$ cat src/rtl/gate_tester_pkg.sv
// Shared encodings for the two-input gate exerciser: expected-gate opcodes,
// FSM states and the number of input vectors walked per run.
package gate_tester_pkg;

    typedef enum logic [2:0] {
        OP_AND  = 3'd0,
        OP_NAND = 3'd1,
        OP_OR   = 3'd2,
        OP_NOR  = 3'd3,
        OP_XOR  = 3'd4,
        OP_XNOR = 3'd5
    } op_e;

    typedef enum logic [1:0] {
        IDLE   = 2'd0,
        SETTLE = 2'd1,
        SAMPLE = 2'd2,
        DONE   = 2'd3
    } state_e;

    localparam int NUM_VECTORS = 4;

    // Opcodes 6 and 7 are reserved and never start a run.
    function automatic logic op_legal(input logic [2:0] op);
        return (op <= OP_XNOR);
    endfunction

endpackage

$ cat src/rtl/gate_ref_model.sv
// Combinational golden model of the supported two-input gates:
// (op, a, b) -> expected output.
module gate_ref_model
    import gate_tester_pkg::*;
(
    input  logic [2:0] op,
    input  logic       a,
    input  logic       b,
    output logic       expected
);

    always_comb begin
        expected = 1'b0;
        case (op)
            OP_AND:  expected =   a & b;
            OP_NAND: expected = ~(a & b);
            OP_OR:   expected =   a | b;
            OP_NOR:  expected = ~(a | b);
            OP_XOR:  expected =   a ^ b;
            OP_XNOR: expected = ~(a ^ b);
            default: expected = 1'b0;
        endcase
    end

endmodule

$ cat src/rtl/gate_tester.sv
// Sequential truth-table exerciser: walks A/B through 00,01,10,11, samples Y
// after SETTLE_CYCLES cycles per vector and compares against the chosen gate.
module gate_tester
    import gate_tester_pkg::*;
#(
    parameter int SETTLE_CYCLES = 1
) (
    input  logic       clk,
    input  logic       rst_n,
    input  logic       start,
    input  logic [2:0] op,
    input  logic       Y,
    output logic       A,
    output logic       B,
    output logic       busy,
    output logic       done,
    output logic       pass,
    output logic [3:0] captured,
    output logic [3:0] fail_mask
);

    localparam int CNT_W = (SETTLE_CYCLES > 1) ? $clog2(SETTLE_CYCLES + 1) : 1;
    localparam logic [CNT_W-1:0] CNT_LAST = CNT_W'(SETTLE_CYCLES - 1);
    localparam logic [1:0]       IDX_LAST = 2'(NUM_VECTORS - 1);

    state_e           state;
    state_e           state_nxt;
    logic [2:0]       op_latched;
    logic [1:0]       idx;
    logic [CNT_W-1:0] cnt;
    logic             expected;
    logic             start_ok;
    logic             settle_end;
    logic             last_vec;
    logic             y_miss;

    gate_ref_model u_ref (
        .op       (op_latched),
        .a        (A),
        .b        (B),
        .expected (expected)
    );

    assign start_ok   = start && op_legal(op);
    assign settle_end = (cnt == CNT_LAST);
    assign last_vec   = (idx == IDX_LAST);
    assign y_miss     = (Y != expected);

    always_comb begin
        state_nxt = state;
        busy      = 1'b1;
        done      = 1'b0;
        case (state)
            IDLE: begin
                busy = 1'b0;
                if (start_ok) begin
                    state_nxt = SETTLE;
                end
            end
            SETTLE: begin
                if (settle_end) begin
                    state_nxt = SAMPLE;
                end
            end
            SAMPLE: begin
                state_nxt = last_vec ? DONE : SETTLE;
            end
            DONE: begin
                done      = 1'b1;
                state_nxt = IDLE;
            end
            default: begin
                state_nxt = IDLE;
            end
        endcase
    end

    always_ff @(posedge clk) begin
        if (!rst_n) begin
            state <= IDLE;
        end else begin
            state <= state_nxt;
        end
    end

    always_ff @(posedge clk) begin
        if (!rst_n) begin
            op_latched <= 3'd0;
            idx        <= 2'd0;
            cnt        <= '0;
            A          <= 1'b0;
            B          <= 1'b0;
            pass       <= 1'b0;
            captured   <= 4'd0;
            fail_mask  <= 4'd0;
        end else begin
            case (state)
                IDLE: begin
                    if (start_ok) begin
                        op_latched <= op;
                        idx        <= 2'd0;
                        cnt        <= '0;
                        A          <= 1'b0;
                        B          <= 1'b0;
                        pass       <= 1'b0;
                        captured   <= 4'd0;
                        fail_mask  <= 4'd0;
                    end
                end
                SETTLE: begin
                    cnt <= cnt + 1'b1;
                end
                SAMPLE: begin
                    captured[idx]  <= Y;
                    fail_mask[idx] <= y_miss;
                    // Bit 3 of fail_mask is still clear here, so the earlier
                    // bits plus this sample give the final verdict.
                    if (last_vec) begin
                        pass <= (fail_mask == 4'd0) && !y_miss;
                    end else begin
                        idx    <= idx + 2'd1;
                        {A, B} <= idx + 2'd1;
                        cnt    <= '0;
                    end
                end
                default: begin
                end
            endcase
        end
    end

endmodule

$ cat config.mk
export PLATFORM = asap7
export DESIGN_NAME = gate_tester
export DESIGN_NICKNAME = d
export VERILOG_FILES = /design/src/rtl/gate_tester_pkg.sv /design/src/rtl/gate_ref_model.sv /design/src/rtl/gate_tester.sv
export SDC_FILE = /design/constraint.sdc
export NUM_CORES = 1
export LEC_CHECK = 0
export BUFFER_PORTS_ARGS = -buffer_cell BUFx2_ASAP7_75t_R
export CORE_UTILIZATION = 59
export CORNER = WC
export DETAILED_ROUTE_END_ITERATION = 8
export PLACE_DENSITY = 0.84
export REMOVE_ABC_BUFFERS = 1
export SLEW_MARGIN = 30
export SYNTH_ARGS = -nofsm -noshare
export SYNTH_HDL_FRONTEND = slang
export SYNTH_HIERARCHICAL = 1
export SYNTH_MINIMUM_KEEP_SIZE = 0
export SYNTH_SLANG_ARGS = --single-unit
$ cat constraint.sdc
# times in ps, capacitances in fF
create_clock -name clk -period 770 [get_ports clk]
set_input_delay 154 -clock clk [delete_from_list [all_inputs] [get_ports clk]]
set_output_delay 154 -clock clk [all_outputs]
set_load 2 [all_outputs]
Word-level counts from Yosys, hierarchy flattened
Index checks and enable logic that the tools add are counted.

Bits in registers: 19. Input port bits: 7. Output and inout port bits: 13. Logic and storage cells: 75.

Add/sub/neg operators: 2. Order comparisons: 3. Equality and inequality tests: 14. Muxes and demuxes: 26. Bitwise logic cells: 6. Reductions and logical operators: 15.

Operators with widths (number): 4-bit one-hot mux with 2 select lines (2); 2-bit two-way mux (5); 3-bit AND reduction (3); 4-bit bitwise mux (2); 1-bit two-way mux (8); 2-bit != test, second input constant (4); 2-bit one-hot mux with 4 select lines (1); 2-bit equality test, second input constant (3); 3-bit by 2-bit equality test with 1-bit output, second input constant (2); 3-bit equality test, second input constant (2); 1-bit one-hot mux with 2 select lines (3); 1-bit one-hot mux with 6 select lines (1); 2-bit AND reduction (3); 4-bit logical NOT (1); 4-bit two-way mux (1); 2-bit one-hot mux with 2 select lines (1); 3-bit by 1-bit equality test with 1-bit output, second input constant (1); 3-bit <= comparator, second input constant (1); 1-bit logical AND (3); 3-bit logical NOT (1); 2-bit by 3-bit < comparator with 1-bit output, second input constant (1); 1-bit NOT (3); 1-bit one-hot mux with 3 select lines (1); 3-bit nonzero test (1); 12 further kinds (12).

Logic depth before layout (Yosys ltp)
Gate-level depths: netlist (run 1).

Depth in word-level cells: 8. Mapped depth: 9.

Cells and area by module
The synthesis (run 1) kept the hierarchy.

Modules (own cells, without submodules): gate_tester (times used 1, cells each 102, area an instance 12.845 um^2); gate_ref_model (times used 1, cells each 12, area an instance 1.239 um^2).

Worst setup path after synthesis (run 1)
Ideal clock, no wire load.

Path kind: flip-flop to flip-flop. From: reg idx[0]. To: reg pass. Setup time: 30.0 ps. Arrival time: 426.7 ps. Data required time: 740.0 ps. Path slack: 313.3 ps. Cell stages (with the launch flop): 9. Period minus slack after synthesis: 456.7 ps. Cells stage by stage: DFFHQNx1 -> INVx2 -> AOI211x1 -> OR3x1 -> AO22x1 -> AOI21x1 -> XOR2x2 -> OR5x1 -> OAI21x1.

Longest elaborated chain between the ends: 3.

Ends and longest elaborated chain: start, declared (RTL line gate_tester.sv:29) `logic [1:0] idx;`; start signal, assigned (RTL line gate_tester.sv:121) `idx <= idx + 2'd1;`; 2-bit equality test (RTL line gate_tester.sv:46) `assign last_vec = (idx == IDX_LAST);`; 2-bit != test (no line); 3-bit AND reduction (no line); end signal, assigned (RTL line gate_tester.sv:119) `pass <= (fail_mask == 4'd0) && !y_miss;`; end, declared (RTL line gate_tester.sv:17) `output logic pass,`.

No other way between the ends. A chain may end at the register's enable or synchronous reset.

Final worst setup path (run 1)
Same ends and word-level chain as after synthesis.

==> results of run 1 <==
[per-stage QoR]
step | cells | hold slack [ps]
after global routing | 156 | 103
after floorplan | 99 | 91.2
after CTS | 156 | 100
after detailed placement | 152 | 97.6
final | 156 | 101
after global placement | 152 | 97.3
[cells in the mapped netlist (2+ instances only)]
cell type and instances:
AND4x1 2, BUFx2 11, OA211x2 4, DFFHQNx1 17
OR4x1 2, INVx1 17, AO22x1 2, XOR2x2 3
AND4x2 4, NOR2x1 6, AO21x1 6, BUFx6f 3
OR3x1 4, AND3x1 4, AO32x1 9, AND2x2 4
INVx2 2, OA21x2 3
[worst min path at each step]
stage / to / from / slack [ps]
final: captured[2] / captured[2] / 101
after CTS: pass / pass / 100
after global placement: pass / pass / 97
after detailed placement: pass / pass / 98
after global routing: pass / pass / 103
after floorplan: pass / pass / 91
[placed cells by master, fill, tap and decap left out]
master    count
OR5x1         1
AOI21x1       1
OAI21x1       1
INVx1        17
INVx4         1
BUFx10        1
AO22x1        2
AND4x2        4
DFFHQNx1     17
NOR2x1        6
OR3x1         4
AO21x1        6
OA211x2       4
AND4x1        2
OR4x1         2
BUFx2        22
AOI211x1      1
AND3x1        4
OR2x2         1
XOR2x2        3
OA31x2        1
INVx2         2
AO32x1        9
OA21x2        3
AND2x2        4
NAND2x2       1
NAND2x1       1
INVx3         1
[power by group through the flow]
stage | Combinational, mW | Clock (mW) | Sequential [mW]
after CTS | 0.00937 | 0.0139 | 0.0232
after detailed placement | 0.00930 | 0 | 0.0241
final | 0.00942 | 0.0138 | 0.0233
after floorplan | 0.00731 | 0 | 0.0240
after global routing | 0.00986 | 0.0144 | 0.0233
after global placement | 0.00920 | 0 | 0.0241
[registers in the layout (all words and copies together) (netlist names)]
name / count
fail_mask: 4
op_latched: 3
captured: 4
state: 2
idx: 2
pass: 1
cnt: 1
[kinds of logic after synthesis]
logic type / share of synthesized area [%]
and+or+nand+nor: 20.5
AOI/OAI and AO/OA: 23.0
DFF: 35.2
xor gates and xnor gates: 3.42
buffers and inverters: 17.9
[worst max-delay path: cells and delay by family (launching register included)]
kind            cells  cell delay, ps
simple gates        2             122
buf+inv             1              51
compound gates      4             123
flops               1             112
xor+xnor            1              44
[final cells by class]
class,instances,area (sq um)
fillers,126,6.68
multi-input cells,61,6.60
flip-flops and latches,17,4.96
repair buffers,19,1.39
inverters,21,1.02
well taps,34,0.991
clock buffers,4,0.423
[routing by layer]
metal  routed length, um  part of all wire, %  GRT usage (%)  up-vias
M5                    11                  4.6           3.15        0
M2                    96                   40           12.8      522
M4                    21                  8.8           2.40       17
M3                   111                   46           12.3       70
M1                     -                    -              -      402
M7                     0                    0              0        -
M6                     0                    0              0        0
==> results.json, run 1 <==
{
  "via_per_inst": 6.48,
  "path_cells": "INVx2 -> AOI211x1 -> OR3x1 -> AO22x1 -> AOI21x1 -> XOR2x2 -> OR5x1 -> OAI21x1",
  "seq_area_frac_synth_pct": 35.2,
  "diodes": 0,
  "place_worst_setup_slack_ps": 305,
  "syn-cell-area_sq_um": 14.1,
  "htreeDepth": 1,
  "drv_cap": 0,
  "endpoint": "pass",
  "p_switching_mw": 0.0125,
  "core-area_sq_um": 22.1,
  "syn_avg_cell_area_sq_um": 0.124,
  "drtAntennaViolNets": 0,
  "utilization_pct": 69.7,
  "cts.sinks": 17,
  "fmax_mhz": 2120,
  "grt_pass1_vias": 971,
  "cts_root_buf": "BUFx2",
  "netlist.top_cell.by_area": "DFFHQNx1",
  "cpPeakStageDelay_ps": 112,
  "yosys_most_used_dff": "DFFHQNx1",
  "max_slew_margin_pct": 45.6,
  "power_frac_clock_pct": 29.7,
  "power.total_mw": 0.0465,
  "clk_latency_ps": 67,
  "setup.worst_path.start": "idx[0]",
  "min_period_over_period_pct": 61.3,
  "overflow": 0,
  "power_density_mw_per_mm2": 3020,
  "hold_buffers": 0,
  "synth_top_area_share_pct": 35.2,
  "cts_tree": "built",
  "peakVddDrop_uv": 1220,
  "rsz0062_at_grt": "false",
  "ios": 20,
  "ys_ff_latch": 17,
  "grt_util_all_layers_pct": 6.26,
  "r2r_start": "idx[0]",
  "start_util_pct": 63.8,
  "setup_viol": 0,
  "fin_ws_ps": 298,
  "vias": 1011,
  "fin_tns_setup_ps": 0,
  "p_sw_share_pct": 26.8,
  "async_flop_share_pct": 0,
  "combPwrFrac_pct": 20.3,
  "fin_crit_ps": 472,
  "cts_max_path_buffers": 2,
  "fin_area_sq_um": 15.4,
  "hold_viol": 0,
  "drt_wl_total_um": 240,
  "rr_worst_depth": 8,
  "synthTopCellsByArea": "DFFHQNx1 35%, AO32x1 7.5%, BUFx2 5.7%, INVx1 5.3%, AO21x1 3.7%",
  "worst_pin_slew_ps": 174,
  "place_hpwl_um": 174,
  "drc_errors": 0,
  "gp_congestion": 0.471,
  "port_buffers": 19,
  "cts_buffers": 3,
  "crit_slowest_cell": "DFFHQNx1",
  "status": "finished clean",
  "wire_per_inst_um": 1.54,
  "ys_warn_count": 33,
  "nNetsFinal": 130,
  "post_cts_resized": 0,
  "final.setup_skew_ps": 6.46,
  "min_path_type": "register to register",
  "cts_setup_buffers": 0,
  "syn_to_final_growth_pct": 9.22,
  "synth_cells": 114,
  "rows": 17,
  "r2r_end": "pass",
  "leakage_nw": 191,
  "dieArea_sq_um": 47.4,
  "critPathLaunchType": "register",
  "dieHeight_um": 6.89,
  "drive_above_1_share_pct": 39.3,
  "clk_pin_slew_ps": 48,
  "seqPwrFrac_pct": 50.0,
  "drt_iter0_drc": 5,
  "rrSetupSlack_ps": 298,
  "critPathKind": "register to register",
  "grt_max_degree": 20,
  "die_x_um": 6.89,
  "crit_path_max_fanout": 11,
  "internal_power_mw": 0.0338,
  "first_pass_iters": 2,
  "cp_data_arrival_time_ps": 518,
  "holdPathStages": 2,
  "drv_slew": 0,
  "grt_pass1_wl_um": 390,
  "required_ps": 816,
  "worst_setup_path_end_kind": "register",
  "yosysUniqueCellTypes": 29,
  "placed_cell_area_sq_um": 15.0
}
Note: power is estimated with default switching activity, not from simulation.
==> run 2: changes to the inputs <==
--- a/config.mk
+++ b/config.mk
@@ -5,11 +5,12 @@
 export SDC_FILE = /design/constraint.sdc
 export NUM_CORES = 1
 export LEC_CHECK = 0
+export ABC_AREA = 1
 export BUFFER_PORTS_ARGS = -buffer_cell BUFx2_ASAP7_75t_R
-export CORE_UTILIZATION = 59
+export CORE_UTILIZATION = 51
 export CORNER = WC
 export DETAILED_ROUTE_END_ITERATION = 8
-export PLACE_DENSITY = 0.84
+export PLACE_DENSITY = 0.76
 export REMOVE_ABC_BUFFERS = 1
 export SLEW_MARGIN = 30
 export SYNTH_ARGS = -nofsm -noshare
==> constraint.sdc (replaced) <==
# times in ps, capacitances in fF
create_clock -name clk -period 420 [get_ports clk]
set_input_delay 84 -clock clk [delete_from_list [all_inputs] [get_ports clk]]
set_output_delay 84 -clock clk [all_outputs]
set_load 2 [all_outputs]
==> run 2 against run 1 <==
  * First-iteration DRC count rose to 3.2 times the previous value
  * Via count rose by 4.9%
  * Synthesized cell count rose by 21%
  * Combinational power rose to 2.8 times the previous value
  * Final cell count rose by 31%
  * Critical path type unchanged
  * Critical endpoint is now fail_mask[3]
==> results.json, run 2 <==
{
  "yosysUniqueCellTypes": 27,
  "die_x_um": 7.81,
  "dp_cells": 200,
  "cts_tree": "built",
  "synth_cells": 138,
  "status": "finished clean",
  "worst_setup_path_end_kind": "register",
  "critPathLaunchType": "register",
  "crit_buf_inv": 3,
  "core-area_sq_um": 32.8,
  "utilization_pct": 61.2,
  "fin_tns_setup_ps": 0,
  "htreeDepth": 1,
  "fin_crit_ps": 394,
  "grt_util_all_layers_pct": 5.57,
  "synthTopCellsByArea": "DFFHQNx1 29%, NAND3x1 11%, AOI21x1 11%, NAND2x1 10%, INVx1 6.3%",
  "diodes": 0,
  "rows": 21,
  "seq_area_frac_synth_pct": 28.8,
  "clk_pin_slew_ps": 51,
  "overflow": 0,
  "cts_root_buf": "BUFx2",
  "ys_top_cells_by_count": "25 x INVx1, 20 x NAND2x1, 17 x DFFHQNx1",
  "most-common-layout-cells": "29 x BUFx2, 22 x INVx1, 20 x NAND2x1",
  "seqPwrFrac_pct": 44.7,
  "setup_viol": 0,
  "yosys_most_used_dff": "DFFHQNx1",
  "final_cells": 204,
  "cp_data_arrival_time_ps": 439,
  "internal_power_mw": 0.0641,
  "hold_buffers": 0,
  "combPwrFrac_pct": 27.9,
  "rsz0062_at_grt": "false",
  "cpPeakStageDelay_ps": 87,
  "netlist.top_cell.by_area": "DFFHQNx1",
  "top_regs": "captured: 4 flops, fail_mask: 4 flops, op_latched: 3 flops",
  "syn_avg_cell_area_sq_um": 0.125,
  "syn-cell-area_sq_um": 17.2,
  "crit_slowest_cell": "DFFHQNx1",
  "ios": 20,
  "dieHeight_um": 7.81,
  "port_buffers": 19,
  "drv_slew": 0,
  "nNetsFinal": 170,
  "yosysMostFrequentCell": "INVx1",
  "ys_warn_count": 33,
  "start_util_pct": 52.6,
  "fmax_mhz": 2540,
  "peakVddDrop_uv": 2610,
  "layout_commonest_cell": "BUFx2",
  "gp_congestion": 0.490,
  "hold_viol": 0,
  "worst_pin_slew_ps": 206,
  "final.setup_skew_ps": 7.05,
  "cts_max_path_buffers": 2,
  "drive_above_1_share_pct": 36.4,
  "power_frac_clock_pct": 27.4,
  "cts_buffers": 3,
  "max_slew_margin_pct": 35.6,
  "grt_max_degree": 17,
  "drv_cap": 0,
  "drc_errors": 0,
  "required_ps": 464,
  "grt_pass1_wl_um": 432,
  "p_switching_mw": 0.0302,
  "cp_top_family": "buffers and inverters",
  "fill_cells": 188,
  "min_path_type": "input pin to register",
  "critPathKind": "register to register",
  "multiInputGateArea_sq_um": 10.1,
  "via_per_inst": 5.20,
  "syn_to_final_growth_pct": 16.3,
  "vias": 1061,
  "wire_per_inst_um": 1.18,
  "p_sw_share_pct": 31.9,
  "dieArea_sq_um": 61.0,
  "cts.sinks": 17,
  "crit_path_max_fanout": 4,
  "path_cells": "INVx1 -> INVx1 -> NAND2x1 -> AOI21x1 -> NAND2x2 -> NAND3x2 -> XNOR2x2 -> INVx2 -> NAND2x1 -> AOI21x1",
  "ys_ff_latch": 17,
  "power_density_mw_per_mm2": 4720,
  "synth_top_area_share_pct": 28.8,
  "async_flop_share_pct": 0,
  "min_period_over_period_pct": 93.9,
  "placed_cell_area_sq_um": 19.6,
  "first_pass_iters": 2,
  "regArea_sq_um": 4.96,
  "drtAntennaViolNets": 0,
  "clk_latency_ps": 68,
  "grt_pass1_vias": 1060,
  "drt_iter0_drc": 16,
  "place_hpwl_um": 200,
  "fin_area_sq_um": 20.0,
  "drt_wl_total_um": 241,
  "leakage_nw": 244
}
[run 2: cell types whose count changed in the layout (fill, tap and decap cells not counted), sizes merged, moves of 4 or more]
cell	delta
AND4	-6
AO21	-5
AO32	-9
AOI21	+15
BUF	+7
INV	+8
NAND2	+24
NAND3	+13
NOR2	+4
[run 2: layout make-up]
type                    instances  share of cell area [%]
flip-flops and latches         17                    24.7
multi-input cells              86                    50.5
clock buffers                   4                    2.11
well taps                      42                    6.11
inverters                      29                    7.05
repair buffers                 26                    9.45
[run 2: per-stage QoR]
step,worst slack (ps),power (mW),hold WS [ps]
floorplan,-49.7,0.0653,86.7
global placement,12.8,0.0699,100
detailed placement,3.38,0.0702,102
CTS,1.26,0.0949,42.8
global route,5.68,0.0976,38.9
finish,25.7,0.0945,43.2
[run 2: cells by family (layout without fill, tap and decap cells)]
logic type | after synthesis | count (layout) | synth area share [%]
DFF | 17 | 17 | 28.8
xor gates and xnor gates | 3 | 3 | 2.96
AOI/OAI and AO/OA | 28 | 28 | 18.3
buffers and inverters | 35 | 59 | 12.4
and+or+nand+nor | 55 | 55 | 37.6
[run 2: metal layers]
metal  track usage, %  routed length, um
M2               12.4                100
M3               10.4                111
M4               2.43                 19
M5               2.31                  9
M6                  0                  0
M7                  0                  0
[run 2: power groups by stage]
stage | sequential (mW) | combinational, mW | clock [mW]
floorplan | 0.0440 | 0.0213 | 0
global placement | 0.0438 | 0.0261 | 0
detailed placement | 0.0438 | 0.0264 | 0
CTS | 0.0422 | 0.0265 | 0.0262
global route | 0.0424 | 0.0277 | 0.0275
finish | 0.0423 | 0.0264 | 0.0259
[run 2: worst reg2reg max path, delay by kind of cell, from the launching register on]
kind	cells	stage delay [ps]
flip-flops	1	87
AO/OA/AOI/OAI	2	46
AND/OR/NAND/NOR	4	89
buffers and inverters	3	90
XOR/XNOR	1	62
[run 2: final timing paths]
path	start	end	slack (ps)	cells after the start
worst max-delay path	op_latched[1]	fail_mask[3]	26	10
worst min-delay path	rst_n	pass	43	3
worst max register to register	op_latched[1]	fail_mask[3]	26	10
worst min register to register	pass	pass	101	3
[run 2: what timing repair did]
action | CTS | global route
setup buffers | 0 | 0
setup endpoints to repair | 3 | 5
gates resized for setup | 1 | 3
==> run 3: changes to the inputs <==
--- a/config.mk
+++ b/config.mk
@@ -5,12 +5,11 @@
 export SDC_FILE = /design/constraint.sdc
 export NUM_CORES = 1
 export LEC_CHECK = 0
-export ABC_AREA = 1
 export BUFFER_PORTS_ARGS = -buffer_cell BUFx2_ASAP7_75t_R
-export CORE_UTILIZATION = 51
+export CORE_UTILIZATION = 49
 export CORNER = WC
 export DETAILED_ROUTE_END_ITERATION = 8
-export PLACE_DENSITY = 0.76
+export PLACE_DENSITY = 0.75
 export REMOVE_ABC_BUFFERS = 1
 export SLEW_MARGIN = 30
 export SYNTH_ARGS = -nofsm -noshare
@@ -18,3 +17,4 @@
 export SYNTH_HIERARCHICAL = 1
 export SYNTH_MINIMUM_KEEP_SIZE = 0
 export SYNTH_SLANG_ARGS = --single-unit
+export TNS_END_PERCENT = 50
==> run 3 against run 2 <==
  * The run now ends with negative setup slack unresolved
  * Final area shrank 20%
  * Combinational power shrank 31%
  * Worst setup slack worse by 36 ps
  * Final cell count fell by 18%
  * Sequential power hardly changed
  * Clock skew decreased by 1.9 ps
  * Critical path type unchanged
  * Largest cell class unchanged
==> results.json, run 3 (synthesis results as in run 1) <==
{
  "status": "finished with violations",
  "violations": "negative setup slack",
  "grt_util_all_layers_pct": 6.32,
  "fin_ws_ps": -10.5,
  "clk_latency_ps": 68,
  "most-common-layout-cells": "30 x BUFx2, 17 x INVx1, 17 x DFFHQNx1",
  "grt_pass1_vias": 990,
  "hold_buffers": 0,
  "leakage_nw": 205,
  "top_regs": "captured: 4 flops, fail_mask: 4 flops, op_latched: 3 flops",
  "min_path_type": "input pin to register",
  "core-area_sq_um": 27.1,
  "max_slew_margin_pct": 44.8,
  "cts_root_buf": "BUFx2",
  "final_cells": 168,
  "cpPeakStageDelay_ps": 94,
  "syn_to_final_growth_pct": 14.2,
  "layout_commonest_cell": "BUFx2",
  "power_density_mw_per_mm2": 5420,
  "critPathKind": "register to register",
  "drv_cap": 0,
  "drive_above_1_share_pct": 43.1,
  "grt_max_degree": 20,
  "nNetsFinal": 138,
  "critPathLaunchType": "register",
  "clk_pin_slew_ps": 50,
  "fin_area_sq_um": 16.1,
  "worst_setup_path_end_kind": "register",
  "path_common_cell": "XOR2x2",
  "required_ps": 468,
  "vias": 1046,
  "cp_top_family": "compound AO/OA/AOI/OAI gates",
  "crit_slowest_cell": "DFFHQNx1",
  "grt_pass1_wl_um": 419,
  "diodes": 0,
  "overflow": 0,
  "wire_per_inst_um": 1.52,
  "first_pass_iters": 4,
  "dp_cells": 163,
  "hold_viol": 0,
  "place_hpwl_um": 197,
  "drtAntennaViolNets": 0,
  "cp_data_arrival_time_ps": 478,
  "worst_pin_slew_ps": 177,
  "rows": 19,
  "via_per_inst": 6.23,
  "min_period_over_period_pct": 102,
  "holdWs_ps": 67.9,
  "gp_congestion": 0.460,
  "die_x_um": 7.36,
  "rsz0062_at_grt": "true",
  "drt_wl_total_um": 256,
  "cts_buffers": 3,
  "fmax_mhz": 2320,
  "crit_buf_inv": 1,
  "cts_tree": "built",
  "ios": 20,
  "start_util_pct": 51.9,
  "peakVddDrop_uv": 3230,
  "dieHeight_um": 7.36,
  "fin_crit_ps": 430,
  "drv_slew": 0,
  "drt_iter0_drc": 10,
  "final.setup_skew_ps": 5.10,
  "setup_viol": 1,
  "place_worst_setup_slack_ps": -8.06,
  "crit_path_max_fanout": 7,
  "placed_cell_area_sq_um": 15.6,
  "cts_max_path_buffers": 2,
  "cts.sinks": 17,
  "post_cts_resized": 0,
  "dieArea_sq_um": 54.2,
  "htreeDepth": 1,
  "port_buffers": 19,
  "fill_cells": 152,
  "drc_errors": 0,
  "path_cells": "INVx2 -> XOR2x2 -> AO22x1 -> AO21x1 -> AOI21x1 -> XOR2x2 -> OR5x1 -> OAI21x1"
}
-- run 3: changes by cell type in the layout (fill, tap and decap cells not counted), sizes merged, moves of 4 or more --
cell	change
AO32	+9
NOR2	-4
AOI21	-15
INV	-8
AND4	+6
NAND2	-24
AO21	+5
NAND3	-13
-- run 3: timing repair --
action / 4_1_cts / 5_1_grt
pin swaps: 1 / 0
setup buffers: 1 / 0
setup endpoints to repair: 1 / 1
gates cloned: 0 / 0
-- run 3: layout make-up --
type                            instances  area (sq um)  area share, %
Inverter                               21          1.02           6.35
Multi-Input combinational cell         61          6.60           41.1
Tap cell                               38          1.11           6.89
Clock buffer                            4         0.423           2.63
Timing Repair Buffer                   27          1.97           12.2
Sequential cell                        17          4.96           30.8
-- run 3: per-stage QoR --
step | TNS [ps] | util [%] | total power, mW
finish | -10.5 | 59.2 | 0.0871
global route | -23.5 | 59.2 | 0.0894
CTS | -12.3 | 59.2 | 0.0871
detailed placement | -8.06 | 57.4 | 0.0621
global placement | -0.342 | 57.4 | 0.0617
floorplan | -56.6 | - | 0.0572
-- run 3: worst paths after layout --
check / to / slack (ps) / cells past startpoint / from
worst max register to register: pass / -10 / 8 / idx[0]
worst max-delay path: pass / -10 / 8 / idx[0]
worst min-delay path: state[0] / 68 / 2 / rst_n
worst min register to register: captured[3] / 100 / 2 / captured[3]
-- run 3: worst reg2reg max path: stages (launching register included) --
cell      delay (ps)
DFFHQNx1          94
INVx2             34
XOR2x2            46
AO22x1            40
AO21x1            36
AOI21x1           21
XOR2x2            44
OR5x1             75
OAI21x1           20
-- run 3: where the power goes --
part	internal, mW	switching (mW)	leakage [nW]
clock network	0.0136	0.0128	7.07
registers	0.0401	0.00224	44.1
logic	0.00904	0.00908	154
-- run 3: per-layer routing --
metal / routed length, um / GRT usage [%]
M2: 94 / 13.2
M3: 123 / 12.5
M4: 24 / 2.58
M5: 13 / 2.63
M6: 0 / 0
M7: 0 / 0
